===== src/rtl/sensor_mod5_scheduler.sv =====
// Round-robin scheduler that time-shares one remainder-by-5 unit among N_CH
// sensor channels, with one conversion in flight and a channel-tagged result.
module sensor_mod5_scheduler #(
   parameter int N_CH  = 4,
   parameter int CNT_W = 8,
   localparam int CH_W = (N_CH > 1) ? $clog2(N_CH) : 1
) (
   input  logic              clk,
   input  logic              rst_n,
   input  logic [N_CH-1:0]   req_valid,
   input  logic [4*N_CH-1:0] req_data,
   output logic [N_CH-1:0]   req_ready,
   output logic              out_valid,
   input  logic              out_ready,
   output logic [2:0]        out_rem,
   output logic [CH_W-1:0]   out_ch,
   output logic              busy,
   output logic [CNT_W-1:0]  conv_cnt,
   output logic [1:0]        state_dbg
);

   // Handshakes: a transfer happens on a rising edge where valid && ready are
   // both high; a valid source holds its data stable until that edge.
   typedef enum logic [1:0] {IDLE = 2'd0, COMPUTE = 2'd1, HOLD = 2'd2} state_t;

   state_t          state, state_nxt;
   logic [CH_W-1:0] rr_ptr, ch_reg, grant_idx, cand_idx;
   logic [CH_W:0]   cand_sum;
   logic            grant_found;
   logic [3:0]      operand, grant_data;
   logic [2:0]      rem_calc;

   // First requesting channel at or after rr_ptr, wrapping modulo N_CH.
   always_comb begin
      grant_found = 1'b0;
      grant_idx   = '0;
      cand_sum    = '0;
      cand_idx    = '0;
      for (int k = 0; k < N_CH; k++) begin
         cand_sum = {1'b0, rr_ptr} + (CH_W+1)'(k);
         if (cand_sum >= (CH_W+1)'(N_CH))
            cand_sum = cand_sum - (CH_W+1)'(N_CH);
         cand_idx = cand_sum[CH_W-1:0];
         if (!grant_found && req_valid[cand_idx]) begin
            grant_found = 1'b1;
            grant_idx   = cand_idx;
         end
      end
   end

   always_comb begin
      grant_data = '0;
      for (int c = 0; c < N_CH; c++)
         if (grant_idx == CH_W'(c))
            grant_data = req_data[4*c +: 4];
   end

   always_comb begin
      req_ready = '0;
      if (rst_n && state == IDLE && grant_found)
         req_ready[grant_idx] = 1'b1;
   end

   assign rem_calc  = 3'(operand % 4'd5);
   assign busy      = (state != IDLE);
   assign state_dbg = state;

   always_ff @(posedge clk) begin
      if (!rst_n) state <= IDLE;
      else        state <= state_nxt;
   end

   always_comb begin
      state_nxt = state;
      case (state)
         IDLE:    if (grant_found) state_nxt = COMPUTE;
         COMPUTE: state_nxt = HOLD;
         HOLD:    if (out_ready) state_nxt = IDLE;
         default: state_nxt = IDLE;
      endcase
   end

   always_ff @(posedge clk) begin
      if (!rst_n) begin
         rr_ptr    <= '0;
         ch_reg    <= '0;
         operand   <= '0;
         out_valid <= 1'b0;
         out_rem   <= '0;
         out_ch    <= '0;
         conv_cnt  <= '0;
      end else begin
         case (state)
            IDLE: begin
               if (grant_found) begin
                  operand <= grant_data;
                  ch_reg  <= grant_idx;
                  rr_ptr  <= (grant_idx == CH_W'(N_CH-1)) ? '0 : grant_idx + 1'b1;
               end
            end
            COMPUTE: begin
               out_rem   <= rem_calc;
               out_ch    <= ch_reg;
               out_valid <= 1'b1;
            end
            HOLD: begin
               if (out_ready) begin
                  out_valid <= 1'b0;
                  conv_cnt  <= conv_cnt + 1'b1;
               end
            end
            default: ;
         endcase
      end
   end

endmodule


===== config.mk =====
export PLATFORM = ihp-sg13g2
export DESIGN_NAME = sensor_mod5_scheduler
export DESIGN_NICKNAME = d
export VERILOG_FILES = /design/src/rtl/sensor_mod5_scheduler.sv
export SDC_FILE = /design/constraint.sdc
export NUM_CORES = 1
export LEC_CHECK = 0
export BUFFER_PORTS_ARGS = -buffer_cell sg13g2_buf_2
export CAP_MARGIN = 20
export CORE_UTILIZATION = 57
export DETAILED_ROUTE_END_ITERATION = 7
export GPL_TIMING_DRIVEN = 1
export PLACE_DENSITY = 0.9
export SLEW_MARGIN = 0
export SYNTH_ARGS = -nofsm -noshare
export SYNTH_HDL_FRONTEND = slang
export SYNTH_SLANG_ARGS = --single-unit

===== constraint.sdc =====
create_clock -name clk -period 2.07 [get_ports clk]
set_input_delay 0.207 -clock clk [delete_from_list [all_inputs] [get_ports clk]]
set_output_delay 0.207 -clock clk [all_outputs]
set_load 0.05 [all_outputs]

===== ihp-sg13g2_excerpts/config.mk =====
# Some lines of ihp-sg13g2/config.mk
# A value set with ?= is a default, which the design's own settings replace.
export DONT_USE_CELLS += \
sg13g2_lgcp_1 \
sg13g2_sighold \
sg13g2_slgcp_1 \
sg13g2_dfrbp_2
export IO_PLACER_V ?= Metal2
export IO_PLACER_H ?= Metal3
export MIN_ROUTING_LAYER    ?= Metal2
export MAX_ROUTING_LAYER    ?= Metal5

===== ihp-sg13g2_excerpts/tech.lef =====
# Some lines of ihp-sg13g2/lef/sg13g2_tech.lef
LAYER Metal2
  TYPE ROUTING ;
  DIRECTION VERTICAL ;
  PITCH 0.48 ;
  WIDTH 0.20 ;
END Metal2
LAYER Metal3
  TYPE ROUTING ;
  DIRECTION HORIZONTAL ;
  PITCH 0.42 ;
  WIDTH 0.20 ;
END Metal3
LAYER Metal4
  TYPE ROUTING ;
  DIRECTION VERTICAL ;
  PITCH 0.48 ;
  WIDTH 0.20 ;
END Metal4
LAYER Metal5
  TYPE ROUTING ;
  DIRECTION HORIZONTAL ;
  PITCH 0.42 ;
  WIDTH 0.20 ;
END Metal5
# Some lines of ihp-sg13g2/lef/sg13g2_stdcell.lef
SITE CoreSite
  CLASS CORE ;
  SIZE 0.48 BY 3.78 ;
END CoreSite

===== ihp-sg13g2_excerpts/setRC.tcl =====
# Some lines of ihp-sg13g2/setRC.tcl
# kohm/um and pF/um, for estimates until the routed wires are extracted.
set_layer_rc -layer Metal2 -resistance 2.53519E-03 -capacitance 1.69121E-04
set_layer_rc -layer Metal3 -resistance 1.54329E-03 -capacitance 1.82832E-04
set_layer_rc -layer Metal4 -resistance 6.31424E-04 -capacitance 1.66454E-04
set_layer_rc -layer Metal5 -resistance 6.84051E-04 -capacitance 8.57431E-05
set_wire_rc -signal -resistance 2.07259E-03 -capacitance 1.73072E-04
set_wire_rc -clock -resistance 2.48603E-03 -capacitance 1.44812E-04

===== ihp-sg13g2_excerpts/cells.lib =====
/* An excerpt, not the whole library; the values are those that the flow read. Cells: for some kinds
   of gate, the type with the most instances after synthesis of run 1. It also covers part of the
   worst setup path after layout of run 1. Some of that path's arcs have their delay table, with
   only the index points near the path's slews and loads. Where several tables fit an arc's edges,
   the slowest sets its delay; tables that set no delay on this path are left out. Further tables
   are examples, with their first few index points only. Everything else is left out. */
/* ihp-sg13g2/lib/sg13g2_stdcell_typ_1p20V_25C.lib */
library (sg13g2_stdcell_typ_1p20V_25C) {
  delay_model : table_lookup;
  capacitive_load_unit (1,pf);
  leakage_power_unit : "1pW";
  time_unit : "1ns";
  voltage_unit : "1V";
  nom_temperature : 25;
  nom_voltage : 1.2;
  operating_conditions (sg13g2_stdcell_typ_1p20V_25C) {
    process : 1;
    temperature : 25;
    voltage : 1.2;
  }
  lu_table_template (TIMING_DELAY_7x7ds1) {
    variable_1 : input_net_transition;
    variable_2 : total_output_net_capacitance;
  }
  power_lut_template (passive_POWER_7x1ds1) {
    variable_1 : input_transition_time;
  }
  cell (sg13g2_a221oi_1) {
    area : 14.5152;
    pin (Y) {
      direction : "output";
      function : "!((A1*A2)+(B1*B2)+C1)";
      timing () {
        related_pin : "B1";
        timing_sense : negative_unate;
        timing_type : combinational;
        when : "(A1 * !A2 * B2 * !C1)";
        cell_rise (TIMING_DELAY_7x7ds1) {
          index_1 ("0.0186, 0.0966, 0.174");
          index_2 ("0.0234, 0.039, 0.0648");
          values ( \
            "0.296232, 0.433787, 0.660945", \
            "0.32595, 0.464102, 0.691878", \
            "0.351917, 0.490416, 0.718543" \
          );
        }
      }
    }
    pin (A1) {
      direction : "input";
      capacitance : 0.00296655;
    }
    pin (A2) {
      direction : "input";
      capacitance : 0.00300247;
    }
    pin (B1) {
      direction : "input";
      capacitance : 0.00292453;
    }
    pin (B2) {
      direction : "input";
      capacitance : 0.00302059;
    }
    pin (C1) {
      direction : "input";
      capacitance : 0.0028559;
    }
  }
  cell (sg13g2_and2_1) {
    area : 9.072;
    cell_leakage_power : 137.61;
    pin (X) {
      direction : "output";
      function : "(A*B)";
    }
    pin (A) {
      direction : "input";
      capacitance : 0.00254256;
    }
    pin (B) {
      direction : "input";
      capacitance : 0.00253612;
    }
  }
  cell (sg13g2_buf_2) {
    area : 9.072;
    pin (X) {
      direction : "output";
      function : "A";
      timing () {
        related_pin : "A";
        timing_sense : positive_unate;
        timing_type : combinational;
        cell_rise (TIMING_DELAY_7x7ds1) {
          index_1 ("0.0186, 0.0966, 0.174");
          index_2 ("0.0468, 0.078");
          values ( \
            "0.126202, 0.169967", \
            "0.164723, 0.20844", \
            "0.190429, 0.234213" \
          );
        }
      }
    }
    pin (A) {
      direction : "input";
      capacitance : 0.00261926;
    }
  }
  cell (sg13g2_dfrbpq_1) {
    area : 48.9888;
    cell_leakage_power : 510.516;
    pin (Q) {
      direction : "output";
      function : "IQ";
    }
    pin (CLK) {
      direction : "input";
      capacitance : 0.00276968;
      internal_power () {
        rise_power (passive_POWER_7x1ds1) {
          index_1 ("0.0186, 0.0966, 0.174");
          values ( \
            "0.0110468, 0.0106605, 0.0106869" \
          );
        }
      }
    }
    pin (D) {
      direction : "input";
      capacitance : 0.00141962;
    }
    pin (RESET_B) {
      direction : "input";
      capacitance : 0.00508666;
    }
    ff (IQ,IQN) {
      clear : "RESET_B'";
      clocked_on : "CLK";
      next_state : "D";
    }
  }
  cell (sg13g2_inv_1) {
    area : 5.4432;
    cell_leakage_power : 63.0032;
    pin (Y) {
      direction : "output";
      function : "!(A)";
    }
    pin (A) {
      direction : "input";
      capacitance : 0.00286745;
    }
  }
  cell (sg13g2_mux2_1) {
    area : 18.144;
    cell_leakage_power : 246.339;
    pin (X) {
      direction : "output";
      function : "(!S*A0)+(S*A1)";
    }
    pin (A0) {
      direction : "input";
      capacitance : 0.00278055;
    }
    pin (A1) {
      direction : "input";
      capacitance : 0.00288461;
    }
    pin (S) {
      direction : "input";
      capacitance : 0.00505031;
    }
  }
  cell (sg13g2_nand3_1) {
    area : 9.072;
    pin (Y) {
      direction : "output";
      function : "!(A*B*C)";
      timing () {
        related_pin : "B";
        timing_sense : negative_unate;
        timing_type : combinational;
        cell_fall (TIMING_DELAY_7x7ds1) {
          index_1 ("0.3294, 0.6408");
          index_2 ("0.001, 0.0234");
          values ( \
            "0.119542, 0.308527", \
            "0.151558, 0.395689" \
          );
        }
      }
    }
    pin (A) {
      direction : "input";
      capacitance : 0.00287977;
    }
    pin (B) {
      direction : "input";
      capacitance : 0.00300949;
    }
    pin (C) {
      direction : "input";
      capacitance : 0.00297917;
    }
  }
  cell (sg13g2_nor2_1) {
    area : 7.2576;
    pin (Y) {
      direction : "output";
      function : "!(A+B)";
      timing () {
        related_pin : "B";
        timing_sense : negative_unate;
        timing_type : combinational;
        cell_rise (TIMING_DELAY_7x7ds1) {
          index_1 ("0.0966, 0.174");
          index_2 ("0.001, 0.0234");
          values ( \
            "0.0583183, 0.203188", \
            "0.0706742, 0.236449" \
          );
        }
      }
    }
    pin (A) {
      direction : "input";
      capacitance : 0.00304068;
    }
    pin (B) {
      direction : "input";
      capacitance : 0.00291906;
    }
  }
  cell (sg13g2_o21ai_1) {
    area : 9.072;
    cell_leakage_power : 126.64;
    pin (Y) {
      direction : "output";
      function : "!((A1+A2)*B1)";
    }
    pin (A1) {
      direction : "input";
      capacitance : 0.00337155;
    }
    pin (A2) {
      direction : "input";
      capacitance : 0.0033406;
    }
    pin (B1) {
      direction : "input";
      capacitance : 0.00320963;
    }
  }
}

# [After elaboration in Yosys (flattened, before gate mapping)]
# Cells that the tools add are included.
[word_totals] reg_bits=24 latchBits=0 ram_bits=0 romBits=0 out_inout_bits=21 elab_cells=85 mem_count=0
[op_classes] addsub=9 mul=0 div_mod_pow=1 magnitude_cmp=10 eq_ne=7 shift=0 mux=33 n_bitwise=0 reduce_logical=17
[op_table] op="2-bit two-way mux" count=11
[op_table] op="4-bit two-way mux" count=5
[op_table] op="2-bit by 3-bit < comparator with 1-bit output (second input constant)" count=5
[op_table] op="1-bit two-way mux" count=10
[op_table] op="3-bit >= comparator (second input constant)" count=3
[op_table] op="8-bit by 1-bit adder with 8-bit output (second input constant)" count=1
[op_table] op="1-bit binary-select mux with 2-bit select" count=4
[op_table] op="2-bit AND reduction" count=4
[op_table] op="2-bit by 1-bit subtractor with 2-bit output (second input constant)" count=4
[op_table] op="2-bit by 2-bit adder with 3-bit output (second input constant)" count=2
[op_table] op="2-bit equality test (second input constant)" count=3
[op_table] op="1-bit logical AND" count=6
[op_table] op="2-bit case mux with 3 select lines" count=1
[op_table] op="2-bit by 1-bit equality test with 1-bit output (second input constant)" count=2
[op_table] op="2-bit zero test" count=2
[op_table] op="4-bit by 3-bit remainder unit with 4-bit output (second input constant)" count=1
[op_table] op="2-bit inequality test (second input constant)" count=2
[op_table] op="2-bit nonzero test" count=2
[op_table] op="2-bit by 1-bit adder with 3-bit output (second input constant)" count=1
[op_table] op="2-bit by 3-bit >= comparator with 1-bit output (second input constant)" count=1
[op_table] op="1-bit zero test" count=3
[op_table] op="2-bit by 1-bit adder with 2-bit output (second input constant)" count=1
[op_table] op="1-bit demux with 2-bit select" count=1
[op_table] op="2-bit by 1-bit >= comparator with 1-bit output (second input constant)" count=1
[op_table] op="1-bit case mux with 2 select lines" count=1

# [Depth between registers and ports, before layout]
# Gate-level depths: netlist of run 1.
[logic_depth] word_depth=19 ltp_mapped=7 ltp_nobuf=5

# [Worst setup path after synthesis of run 1]
# No wires, ideal clock.
[synth_path] path_kind="reg-to-output" startpoint="reg state[1] (netlist: state_dbg[1])" endpoint="out req_ready[1]" arrival_time_ns=1.386 required_time_ns=1.863 path_slack_ns=0.477 path_stages_with_launch=6 n_path_buf=1 path_cell_list="dfrbpq_1 or2_1 nor2_1 buf_2 nand3_1 nor2_1"
[synth_between] elab_chain_len=4
[synth_rtl] item="start, declared" line_no="26" source="state_t state, state_nxt;"
[synth_rtl] item="start signal, assigned" line_no="70" source="else state <= state_nxt;"
[synth_rtl] item="2-bit zero test" line_no="60" source="if (rst_n && state == IDLE && grant_found)"
[synth_rtl] item="1-bit logical AND (2 in a row)" line_no="60"
[synth_rtl] item="4-bit two-way mux" line_no="60"
[synth_rtl] item="end, declared" line_no="12" source="output logic [N_CH-1:0] req_ready,"
# No other way between the ends.

# [Worst setup path after layout of run 1]
[layout_path] startpoint="reg rr_ptr[1]" endpoint="out req_ready[1]"
[layout_between] elab_chain_len=19 word_cells_on_any_way=44 cone_classes="add/sub (7); order compare (6); mux (23); reduce/logical (8)"
[layout_rtl] item="start, declared" line_no="27" source="logic [CH_W-1:0] rr_ptr, ch_reg, grant_idx, cand_idx;"
[layout_rtl] item="start signal, assigned" line_no="98" source="rr_ptr <= (grant_idx == CH_W'(N_CH-1)) ? '0 : grant_idx + 1'b1;"
[layout_rtl] item="branches (longest 18 deep; another with 2-bit by 1-bit adder with 3-bit output)"
[layout_rtl] item="4-bit two-way mux *" line_no="60"
# Every way passes the cells marked *. The select of a mux whose other input is x is not followed.

# [Use of the excerpt's cells after synthesis of run 1]
[synth_cells_by_type] lib_cell="inv_1" count=26 total_area_um2=141.5
[synth_cells_by_type] lib_cell="dfrbpq_1" count=24 total_area_um2=1175.7
[synth_cells_by_type] lib_cell="and2_1" count=17 total_area_um2=154.2
[synth_cells_by_type] lib_cell="mux2_1" count=15 total_area_um2=272.2
[synth_cells_by_type] lib_cell="o21ai_1" count=14 total_area_um2=127.0
[synth_cells_by_type] lib_cell="nor2_1" count=10 total_area_um2=72.6
[synth_cells_by_type] lib_cell="a221oi_1" count=6 total_area_um2=87.1
[synth_cells_by_type] lib_cell="nand3_1" count=4 total_area_um2=36.3
[synth_cells_by_type] lib_cell="buf_2" count=1 total_area_um2=9.1
[synth_cells_by_type] lib_cell="other types (16)" count=42 total_area_um2=453.6
[synth_cells_by_type] lib_cell="total" count=159 total_area_um2=2529.2

# [Slew, load and delay along the final worst setup path of run 1]
# Loads are pin plus wire capacitance. Wire resistance can move a delay away from a plain table lookup.
[layout_launch] path_kind="reg-to-output" launch_clock_arrival_ns=0.2039
[layout_path_arcs] lib_cell="dfrbpq_1" arc="CLK->Q" edge_in_out="rise->rise" input_wire_delay_ns=0.0000 input_slew_ns=0.0720 output_load_pF=0.0285 cell_delay_ns=0.2615
[layout_path_arcs] lib_cell="mux2_1" arc="S->X" edge_in_out="rise->fall" input_wire_delay_ns=0.0004 input_slew_ns=0.1212 output_load_pF=0.0041 cell_delay_ns=0.1880
[layout_path_arcs] lib_cell="a221oi_1" arc="B1->Y" edge_in_out="fall->rise" input_wire_delay_ns=0.0000 input_slew_ns=0.0380 output_load_pF=0.0271 cell_delay_ns=0.3363
[layout_path_arcs] lib_cell="nand3_1" arc="B->Y" edge_in_out="rise->fall" input_wire_delay_ns=0.0007 input_slew_ns=0.3904 output_load_pF=0.0091 cell_delay_ns=0.1980
[layout_path_arcs] lib_cell="nor2_1" arc="B->Y" edge_in_out="fall->rise" input_wire_delay_ns=0.0001 input_slew_ns=0.1398 output_load_pF=0.0033 cell_delay_ns=0.0810
[layout_path_arcs] lib_cell="buf_2" arc="A->X" edge_in_out="rise->rise" input_wire_delay_ns=0.0000 input_slew_ns=0.0702 output_load_pF=0.0563 cell_delay_ns=0.1643
[layout_capture] arrival_time_ns=1.4353 required_time_ns=1.8630 path_slack_ns=0.4277

==> flow_summary.yaml, run 1 <==
pwr:
  seq_power_share: 0.650
  power_mw: 1.07
  leakagePower_nw: 84.1
  power_density_nw_per_um2: 344
  switching_share: 0.231
  clkPwrFrac: 0.131
  ir_drop_mv: 3.09
  switchingPower_mw: 0.247
  p_int_mw: 0.822
  pwr-share-comb: 0.219
sta:
  setup_viol: 0
  relSlewSlack: 0.844
  tns_ns: 0
  drv_fanout: 0
  finalHoldViolCount: 0
  fin_crit_ns: 1.64
  timing.final.crit_share: 0.793
  finalMaxSlewViolations: 0
  rsz0062_at_grt: "no"
  max_clock_freq_ghz: 0.609
  fin_skew_ns: 0.00971
  tightest_slew_ns: 0.390
clocking:
  path_clk_slew_ns: 0.07
  numClockSinks: 24
  cts-root-buf: "buf_2"
  clockBufferDepth: 2
  cts_inserted_buffers: 5
  h-tree-depth: 2
  cts_hold_buf: 0
  cts_resized: 0
  post-cts-setup-buffers: 0
  insertion_delay_ns: 0.20
  cts_tree: "built"
synthesis:
  ys_top_cells_by_area: "dfrbpq_1 (46%), mux2_1 (11%), and2_1 (6.1%)"
  ys_seq_area_frac: 0.465
  syn_inst: 159
  synthFlopType: "dfrbpq_1"
  synth_common_cells: "inv_1 (26), dfrbpq_1 (24), and2_1 (17)"
  yosys.area.top_type: "dfrbpq_1"
  ys_warn_count: 1
  yosysMostFrequentCell: "inv_1"
  syn_avg_cell_area_um2: 15.9
  synth_seq_cells: 24
  synth_top_cell_area_share: 0.465
  mappedNetlistArea_um2: 2530
  synth.distinct_cells: 25
floorplanning:
  fp.dieH_um: 102
  initial_utilization: 0.594
  ioPinCount: 44
  die_x_um: 102
  rows: 17
  dieArea_um2: 10300
  core-area_um2: 4260
  tap_cells: 0
critical_path:
  endpoint_kind: "primary output"
  required_ns: 1.86
  worstReg2RegStart: "rr_ptr[1]"
  crit_start: "rr_ptr[1]"
  worst-setup-path-type: "reg -> out"
  critPathMaxFanout: 6
  critical_path.startpoint_type: "flop"
  cp.arrival_ns: 1.44
layout:
  n_fill_cell: 217
  largestRegisters: "conv_cnt (8), operand (4), out_rem (3)"
  syn_to_final_growth_pct: 23.1
  finalNonFillerCells: 231
  registers.top_by_ff_count: "conv_cnt"
  register_area_um2: 1180
  fin_area_um2: 3110
  drive_gt1_frac: 0.212
  nets: 256
  multiInputGateArea_um2: 1140
  largest_reg_flops: 8
  diodes: 0
grt:
  grt_remaining_overflow: 0
  grt_pass1_wl_um: 7210
  track_usage: 0.0638
  antenna_found_initial: 0
  grt_max_degree: 9
  grt_pass1_vias: 1255
route:
  drt_iter0_markers: 53
  wl_per_cell_um: 19.8
  routed_wl_um: 4570
  ant_nets: 0
  first_pass_iters: 4
  viasPerCell: 5.21
  drc: 0
  via_count: 1204
run:
  cap_violations: 0
place:
  postPlaceCellArea_um2: 3070
  detailed_place_hpwl_um: 3800
  dpl.cell_count: 226
  io_buffers: 43
  routabilityCongestion: 0.556
outcome:
  outcome: "completed"
min_path:
  min_from: "rst_n"
  hp-class: "in -> reg"
## final timing paths
kind | endpoint | slack, ns | depth (start not counted)
worst max-delay path | req_ready[1] | 0.43 | 5
worst max register to register | operand[3] | 0.55 | 5
worst min register to register | out_rem[0] | 0.35 | 2
worst min-delay path | state_dbg[0] | 0.21 | 3
## critical path: stages, from the launching register on
cell and delay, ns:
dfrbpq_1 0.26, mux2_1 0.19, a221oi_1 0.34, nand3_1 0.20
nor2_1 0.08, buf_2 0.16
## through the flow
step	hold slack (ns)	worst slack, ns	util
after detailed placement	0.332	0.593	0.721
after floorplan	0.317	0.477	-
after global placement	0.321	0.663	0.721
after global routing	0.198	0.313	0.731
final	0.208	0.428	0.731
after CTS	0.209	0.431	0.731
## area by class of cell
type,instances,share of cell area
Tie cell,24,0.0559
Timing Repair Buffer,50,0.142
Sequential cell,24,0.378
Inverter,26,0.0455
Clock buffer,5,0.0146
Multi-Input combinational cell,102,0.365
## layer usage
metal | vias to the layer above | track usage | routed length [µm]
Metal5 | - | 0 | 7
Metal3 | 24 | 0.103 | 2110
Metal4 | 2 | 0 | 57
Metal1 | 656 | - | -
Metal2 | 522 | 0.160 | 2390
## power by group through the flow
stage | Combinational [mW] | Sequential (mW) | Clock, mW
final | 0.234 | 0.695 | 0.140
after global routing | 0.254 | 0.697 | 0.162
after CTS | 0.233 | 0.695 | 0.143
after detailed placement | 0.232 | 0.707 | 0
after global placement | 0.226 | 0.705 | 0
after floorplan | 0.160 | 0.724 | 0
## cells by family after synthesis
family / count (synthesis) / share of synthesized area
and+or+nand+nor: 51 / 0.179
buffers and inverters: 32 / 0.0832
AOI/OAI and AO/OA: 27 / 0.110
DFF: 24 / 0.465
muxes: 15 / 0.108
xor gates and xnor gates: 9 / 0.0517
other: 1 / 0.00287
## cells in the final DEF, fill, tap and decap left out, types with 4 or more instances in the layout
cell type,Yosys,layout
mux2_1,15,15
nand3_1,4,4
tiehi,1,24
a221oi_1,6,6
xnor2_1,7,7
a21oi_1,6,6
dfrbpq_1,24,24
nand2_1,5,5
nand2b_1,6,6
inv_1,26,26
o21ai_1,14,14
nor2_1,10,10
and2_1,17,17
buf_1,3,7
buf_2,1,48
Note: power is estimated with default switching activity, not from simulation.
==> run 2, diff against run 1 <==
CORE_UTILIZATION = 47   (was 57)
PLACE_DENSITY = 0.79   (was 0.9)
clock period = 1.5 ns   (was 2.07 ns; I/O delays follow)
==> flow_summary.yaml, run 2 (same netlist as run 1, synthesis figures left out) <==
critical_path:
  max_stage_delay_ns: 0.24
  critPathMaxFanout: 7
  crit_chain: "mux2_1 > a221oi_1 > buf_2 > nand3_1 > nor2_1 > buf_4"
  cp.arrival_ns: 1.25
  worst-setup-path-type: "reg -> out"
  critical_path.startpoint_type: "flop"
  path_buf_inv: 2
  endpoint_kind: "primary output"
  required_ns: 1.35
  crit_family: "buffers and inverters"
  crit_slowest_cell: "dfrbpq_1"
route:
  first_pass_iters: 4
  wl_metal3_um: 1890
  routed_wl_um: 4520
  drc: 0
  via_count: 1184
  viasPerCell: 5.00
  drt_iter0_markers: 78
  wl_per_cell_um: 19.1
  drt-metal2-wl_um: 2560
  ant_nets: 0
  dr_wl_metal4_um: 74
pwr:
  ir_drop_mv: 4.47
  leakagePower_nw: 142
  power_mw: 1.55
  power_density_nw_per_um2: 487
grt:
  grt_pass1_wl_um: 7060
  track_usage: 0.0539
  grt_max_degree: 9
  grt_remaining_overflow: 0
  antenna_found_initial: 0
  grt_pass1_vias: 1168
sta:
  tightest_slew_ns: 0.270
  setup_slack_ns: 0.103
  max_clock_freq_ghz: 0.716
  whs_ns: 0.130
  timing.final.crit_share: 0.931
  drv_fanout: 0
  relSlewSlack: 0.892
  finalHoldViolCount: 0
  setup_viol: 0
  fin_crit_ns: 1.40
  finalMaxSlewViolations: 0
  fin_skew_ns: 0.00309
floorplanning:
  fp.dieH_um: 108
  tap_cells: 0
  dieArea_um2: 11700
  initial_utilization: 0.483
  core-area_um2: 5240
  ioPinCount: 44
  die_x_um: 108
  rows: 19
layout:
  fin_area_um2: 3190
  layout_common_cells: "buf_2 (43), inv_1 (26), dfrbpq_1 (24), tiehi (24), and2_1 (17)"
  largestRegisters: "conv_cnt (8), operand (4), out_rem (3)"
  register_area_um2: 1180
  final_common_cell: "buf_2"
  n_fill_cell: 293
  nets: 262
  largest_reg_flops: 8
  syn_to_final_growth_pct: 26.2
  registers.top_by_ff_count: "conv_cnt"
  drive_gt1_frac: 0.211
  multiInputGateArea_um2: 1140
  fin_util: 0.609
  diodes: 0
clocking:
  path_clk_slew_ns: 0.04
  numClockSinks: 24
  insertion_delay_ns: 0.19
  cts_tree: "built"
  cts-root-buf: "buf_4"
  h-tree-depth: 2
  clockBufferDepth: 2
  cts_inserted_buffers: 5
place:
  io_buffers: 43
  routabilityCongestion: 0.520
  detailed_place_hpwl_um: 3700
  postPlaceCellArea_um2: 3080
  pre_cts_ws_ns: 0.182
min_path:
  hp-class: "in -> reg"
run:
  cap_violations: 0
outcome:
  outcome: "completed"
## run 2: timing repair
item | in CTS | in global routing
endpoints found under the setup margin | 0 | 2
gates resized for setup | 0 | 1
setup buffers | 0 | 4
hold buffers | 0 | 0
## run 2: path summary, 6_finish.rpt
check                           startpoint           end  slack [ns]  cells past startpoint
worst max-delay path             rr_ptr[1]  req_ready[1]        0.10                      6
worst min-delay path                 rst_n  state_dbg[0]        0.13                      3
worst max register to register   rr_ptr[1]    operand[1]        0.16                      7
worst min register to register  out_rem[0]    out_rem[0]        0.34                      2
## run 2: through the flow
step / cells / TNS [ns]
final: 237 / 0
after global routing: 237 / -0.0341
after CTS: 233 / 0
after detailed placement: 228 / 0
after global placement: 228 / 0
after floorplan: 182 / -0.0713
## run 2: cell type report
class | count | share of cell area
tie cells | 24 | 0.0546
repair buffers | 56 | 0.154
multi-input cells | 102 | 0.356
inverters | 26 | 0.0443
flip-flops and latches | 24 | 0.368
clock buffers | 5 | 0.0227
## run 2: worst min-delay path: stages
cell,delay (ns)
buf_2,0.07
nand2_1,0.04
inv_1,0.03
## run 2: report_power, final
| group | total (mW) | internal, mW | switching (mW) |
|---|---|---|---|
| logic | 0.332 | 0.149 | 0.183 |
| registers | 0.965 | 0.933 | 0.0316 |
| clock network | 0.256 | 0.123 | 0.133 |
## run 2: per-layer routing
layer / vias to the layer above / share of wire / global-route usage
Metal1: 675 / - / -
Metal2: 491 / 0.57 / 0.146
Metal3: 18 / 0.42 / 0.0785
Metal4: 0 / 0.016 / 0
Metal5: - / 0 / 0
